**src/rtl/hilo_mult_seq.sv**
```systemverilog
// hilo_mult_seq: sequential 32x32 multiply unit that owns the HI/LO pair.
// Signed operands are reduced to magnitudes, multiplied unsigned by a
// combinational array multiplier that is given MULT_LAT settle cycles,
// then sign-corrected and committed to HI/LO with a DONE pulse.
// MTHI/MTLO write HI/LO directly whenever the unit is idle.
module hilo_mult_seq #(
  parameter int MULT_LAT = 1
) (
  input  logic        CLK,
  input  logic        RST,
  input  logic        START,
  input  logic        SIGNED,
  input  logic [31:0] A,
  input  logic [31:0] B,
  input  logic        MTHI,
  input  logic        MTLO,
  input  logic [31:0] WDATA,
  output logic        BUSY,
  output logic        DONE,
  output logic [31:0] HI,
  output logic [31:0] LO
);

  typedef enum logic [1:0] {
    IDLE = 2'd0,
    PREP = 2'd1,
    MUL  = 2'd2,
    FIX  = 2'd3
  } state_t;

  // Counter reload value; 3 bits covers MULT_LAT up to 8.
  localparam logic [2:0] CNT_LOAD = 3'(MULT_LAT - 1);

  state_t      state;
  logic [31:0] op_a;
  logic [31:0] op_b;
  logic        op_signed;
  logic        neg;
  logic [31:0] mag_a;
  logic [31:0] mag_b;
  logic [2:0]  cnt;
  logic [63:0] prod_u;
  logic [63:0] raw_prod;

  // Two's-complement magnitude; 0x80000000 maps to itself, a valid unsigned value.
  function automatic logic [31:0] magnitude(input logic [31:0] v, input logic sgn);
    logic [31:0] m;
    if (sgn && v[31]) begin
      m = ~v + 32'd1;
    end else begin
      m = v;
    end
    return m;
  endfunction

  // Full 64-bit negate so the carry ripples from LO into HI; zero stays zero.
  function automatic logic [63:0] sign_fix(input logic [63:0] p, input logic n);
    logic [63:0] r;
    if (n) begin
      r = ~p + 64'd1;
    end else begin
      r = p;
    end
    return r;
  endfunction

  // Unsigned 32x32 array multiplier; its inputs are held stable through MUL.
  always_comb begin
    raw_prod = {32'd0, mag_a} * {32'd0, mag_b};
  end

  // Control FSM with registered BUSY/DONE and the HI/LO architectural state.
  always_ff @(posedge CLK or negedge RST) begin
    if (!RST) begin
      state     <= IDLE;
      op_a      <= 32'd0;
      op_b      <= 32'd0;
      op_signed <= 1'b0;
      neg       <= 1'b0;
      mag_a     <= 32'd0;
      mag_b     <= 32'd0;
      cnt       <= 3'd0;
      prod_u    <= 64'd0;
      BUSY      <= 1'b0;
      DONE      <= 1'b0;
      HI        <= 32'd0;
      LO        <= 32'd0;
    end else begin
      case (state)
        IDLE: begin
          DONE <= 1'b0;
          if (MTHI) begin
            HI <= WDATA;
          end
          if (MTLO) begin
            LO <= WDATA;
          end
          if (START) begin
            op_a      <= A;
            op_b      <= B;
            op_signed <= SIGNED;
            neg       <= SIGNED & (A[31] ^ B[31]);
            BUSY      <= 1'b1;
            state     <= PREP;
          end
        end
        PREP: begin
          DONE  <= 1'b0;
          mag_a <= magnitude(op_a, op_signed);
          mag_b <= magnitude(op_b, op_signed);
          cnt   <= CNT_LOAD;
          state <= MUL;
        end
        MUL: begin
          DONE <= 1'b0;
          if (cnt == 3'd0) begin
            prod_u <= raw_prod;
            state  <= FIX;
          end else begin
            cnt <= cnt - 3'd1;
          end
        end
        FIX: begin
          {HI, LO} <= sign_fix(prod_u, neg);
          DONE     <= 1'b1;
          BUSY     <= 1'b0;
          state    <= IDLE;
        end
        default: begin
          BUSY  <= 1'b0;
          DONE  <= 1'b0;
          state <= IDLE;
        end
      endcase
    end
  end

endmodule

```
**config.mk**
```make
export PLATFORM = ihp-sg13g2
export DESIGN_NAME = hilo_mult_seq
export DESIGN_NICKNAME = d
export VERILOG_FILES = /design/src/rtl/hilo_mult_seq.sv
export SDC_FILE = /design/constraint.sdc
export NUM_CORES = 2
export LEC_CHECK = 0
export ABC_AREA = 1
export BUFFER_PORTS_ARGS = -buffer_cell sg13g2_buf_2
export CORE_AREA = 18 18 734 451
export DETAILED_ROUTE_END_ITERATION = 7
export DIE_AREA = 0 0 752 469
export GPL_TIMING_DRIVEN = 0
export PLACE_DENSITY = 0.5
export SLEW_MARGIN = 20
export SYNTH_ARGS = -nofsm -noshare
export SYNTH_HDL_FRONTEND = slang
export SYNTH_SLANG_ARGS = --single-unit
```
**constraint.sdc**
```tcl
create_clock -name CLK -period 6.4 [get_ports CLK]
set_input_delay 0.32 -clock CLK [delete_from_list [all_inputs] [get_ports CLK]]
set_output_delay 0.32 -clock CLK [all_outputs]
set_load 0.005 [all_outputs]
```
==> flow_summary_export.csv <==
group,metric,value,unit
sta,fin_skew,0.0183,ns
sta,hold_viol_final,0,
cts,cts_tree,"done",
die,nWellTaps,0,
die,core_area,308000,µm²
worst_hold_path,hold_start,"A[27]",
cts,root_buffer,"buf_16",
worst_setup_path,slowest_delay,0.33,ns
synthesis,synth_top_area_share,16.8,%
synthesis,syn_avg_cell_area,10.9,µm²
sta,tightest_slew,0.852,ns
sta,drv_fanout,0,
placed_design,pre_cts_ws,-0.421,ns
cts,clk_latency,0.31,ns
worst_hold_path,hold_path_class,"in -> reg",
synthesis,synthTopCellsByArea,"xor2_1 17%, dfrbpq_1 14%, nand2_1 13%",
final_layout,final_common_cell,"nand2_1",
global_route,grt_pass1_vias,54000,
placed_design,place_congestion,0.500,
sta,clock.fmax,165,MHz
final_layout,num-nets-final,9143,
die,die_w,752,µm
final_layout,final_cell_mix,"1647 x nand2_1, 1063 x xor2_1, 860 x inv_1",
worst_setup_path,cpMaxStageDelayCell,"xnor2_1",
synthesis,seq_area_frac_synth,14.1,%
placed_design,dp.cells,8917,
job,cap_violations,0,
synthesis,syn_area,92000,µm²
worst_setup_path,arrival,6.24,ns
worst_setup_path,crit_fanout,8,
synthesis,synth.net_count,8543,
detailed_routing,wl_per_cell,31.5,µm
worst_setup_path,rrSetupSlack,0.33,ns
sta,drv_slew,0,
sta,timing.final.crit_share,94.8,%
detailed_routing,wl,285000,µm
detailed_routing,ant_nets,0,
global_route,grt_usage,10.1,%
global_route,grt_max_degree,9,
sta,period_needed,6.07,ns
detailed_routing,first_pass_iters,6,
die,dieArea,353000,µm²
cts,htreeDepth,3,
worst_setup_path,cp_common_cell,"nand2_2",
worst_setup_path,crit_path_start_kind,"flop",
final_layout,stdcell_count,9051,
sta,layout_setup_ws,0.330,ns
sta,max_slew_margin,66.0,%
die,ios,168,
global_route,grt_overflow,0,
final_layout,drive_gt1_share,8.33,%
placed_design,dpl.hpwl,255000,µm
cts,numCtsBuffers,43,
synthesis,synth_area_leader_cell,"xor2_1",
run_status,outcome,"completed",
worst_setup_path,cp.required,6.57,ns
detailed_routing,via_per_inst,5.82,
cts,clk_path_buf_depth,3,
worst_setup_path,endpoint_kind,"flop",
detailed_routing,vias,52600,
detailed_routing,drt_iter0_drc,2577,
cts,clk_pin_slew_worst_paths,0.02,ns
worst_setup_path,timing.rr.end,"prod_u[56]",
cts,clock_sinks,265,
sta,setup_viol,0,
worst_hold_path,min_path_cells,3,
die,start_util,29.8,%
die,std_cell_rows,114,
worst_hold_path,worstHoldEndpoint,"op_a[27]",
synthesis,ys_warn_count,1,
global_route,antenna_found_initial,0,
worst_setup_path,worstSetupPathType,"reg -> reg",
synthesis,synth-seq-cells,265,
synthesis,synth.distinct_cells,36,
synthesis,syn_inst,8441,
final_layout,syn_to_final_growth,8.01,%
global_route,grt_pass1_wl,399000,µm
sta,setup_tns,0,ns
worst_setup_path,ff2ff_path_depth,50,
worst_setup_path,reg2reg_from,"mag_a[0]",
placed_design,portBuffers,167,
detailed_routing,remaining_drc_errors,0,
die,dieHeight,469,µm
[cells by family (layout without fill, tap and decap cells)]
family | after synthesis | in the layout | share of synthesized area [%]
mux | 39 | 39 | 0.769
xor+xnor | 1883 | 1883 | 29.7
flops | 265 | 265 | 14.1
buf+inv | 1341 | 1947 | 10.3
simple gates | 3612 | 3612 | 31.3
other cells | 0 | 4 | 0
compound gates | 1301 | 1301 | 13.8
[worst max-delay path by stage]
stage	to	slack [ns]	cells past startpoint	startpoint
floorplan	prod_u[63]	1.94	47	mag_a[5]
global route	prod_u[59]	-0.14	50	mag_a[6]
global placement	prod_u[59]	0.42	36	mag_a[20]
detailed placement	prod_u[56]	-0.42	48	mag_a[1]
finish	prod_u[56]	0.33	50	mag_a[0]
CTS	prod_u[56]	0.003	50	mag_a[1]
[layer usage]
| layer | share of wire [%] | wire length [µm] | global-route usage [%] |
|---|---|---|---|
| Metal4 | 2.8 | 7930 | 0.534 |
| Metal3 | 61 | 175000 | 23.1 |
| Metal5 | 1.3 | 3700 | 0.413 |
| Metal2 | 35 | 98600 | 15.3 |
[metrics by stage]
stage / instance area, µm² / util, % / hold WS (ns)
after global placement: 93500 / 30.3 / 0.265
after floorplan: 92000 / - / 0.249
after global routing: 99400 / 32.2 / 0.110
final: 99400 / 32.2 / 0.193
after detailed placement: 95800 / 31.1 / 0.265
after CTS: 98300 / 31.9 / 0.0773
[synthesized netlist by cell type]
cell type     n
nand2b_1    268
buf_4        56
nand3_1     229
nor2_2       19
nor2_1      824
a21oi_1     748
inv_2        24
nand2_1    1658
a21oi_2       7
nor4_1        4
xnor2_1     820
dfrbpq_1    265
a221oi_1      6
buf_8        31
nor2b_2       3
nand2b_2      5
and3_1        1
nand3b_1     34
xor2_1     1063
and2_1      213
or2_2         4
nor2b_1     203
a22oi_1     100
mux2_1       39
nor3_2        9
buf_2       112
inv_4         1
or2_1         3
nand4_1       6
nor3_1       18
inv_1       859
a21o_1      180
o21ai_1     260
buf_1       252
nand2_2     111
buf_16        6
[registers in the layout (all words and copies together) (netlist names), 2 cells and up]
| register | count |
|---|---|
| state | 2 |
| op_b | 32 |
| mag_b | 32 |
| HI | 32 |
| prod_u | 64 |
| mag_a | 32 |
| op_a | 32 |
| LO | 32 |
| cnt | 3 |
[area by class of cell]
class                   instances  area (µm²)
diodes                          4        21.8
plain buffers                 450        4690
clock buffers                  50        2270
clock inverters                 1        5.44
fillers                     21300      209000
inverters                     884        4860
multi-input cells            6835       69600
flip-flops and latches        265       13000
repair buffers                562        4940
[repair_timing]
| item | 4_1_cts | 5_1_grt |
|---|---|---|
| setup buffers | 10 | 76 |
| setup endpoints to repair | 11 | 16 |
| gates resized for setup | 21 | 132 |
| hold buffers | 0 | 0 |
| pin swaps | 5 | 94 |
[worst max-delay path: cells and delay by family (launching register included)]
family,cells,cell delay (ns)
buffers and inverters,10,1.21
AOI/OAI and AO/OA,3,0.41
xor gates and xnor gates,15,2.70
and+or+nand+nor,22,1.44
DFF,1,0.17
Power is left out: the tool's default activity adds up to more than one toggle a clock period on the data nets, which glitch-free logic cannot reach.
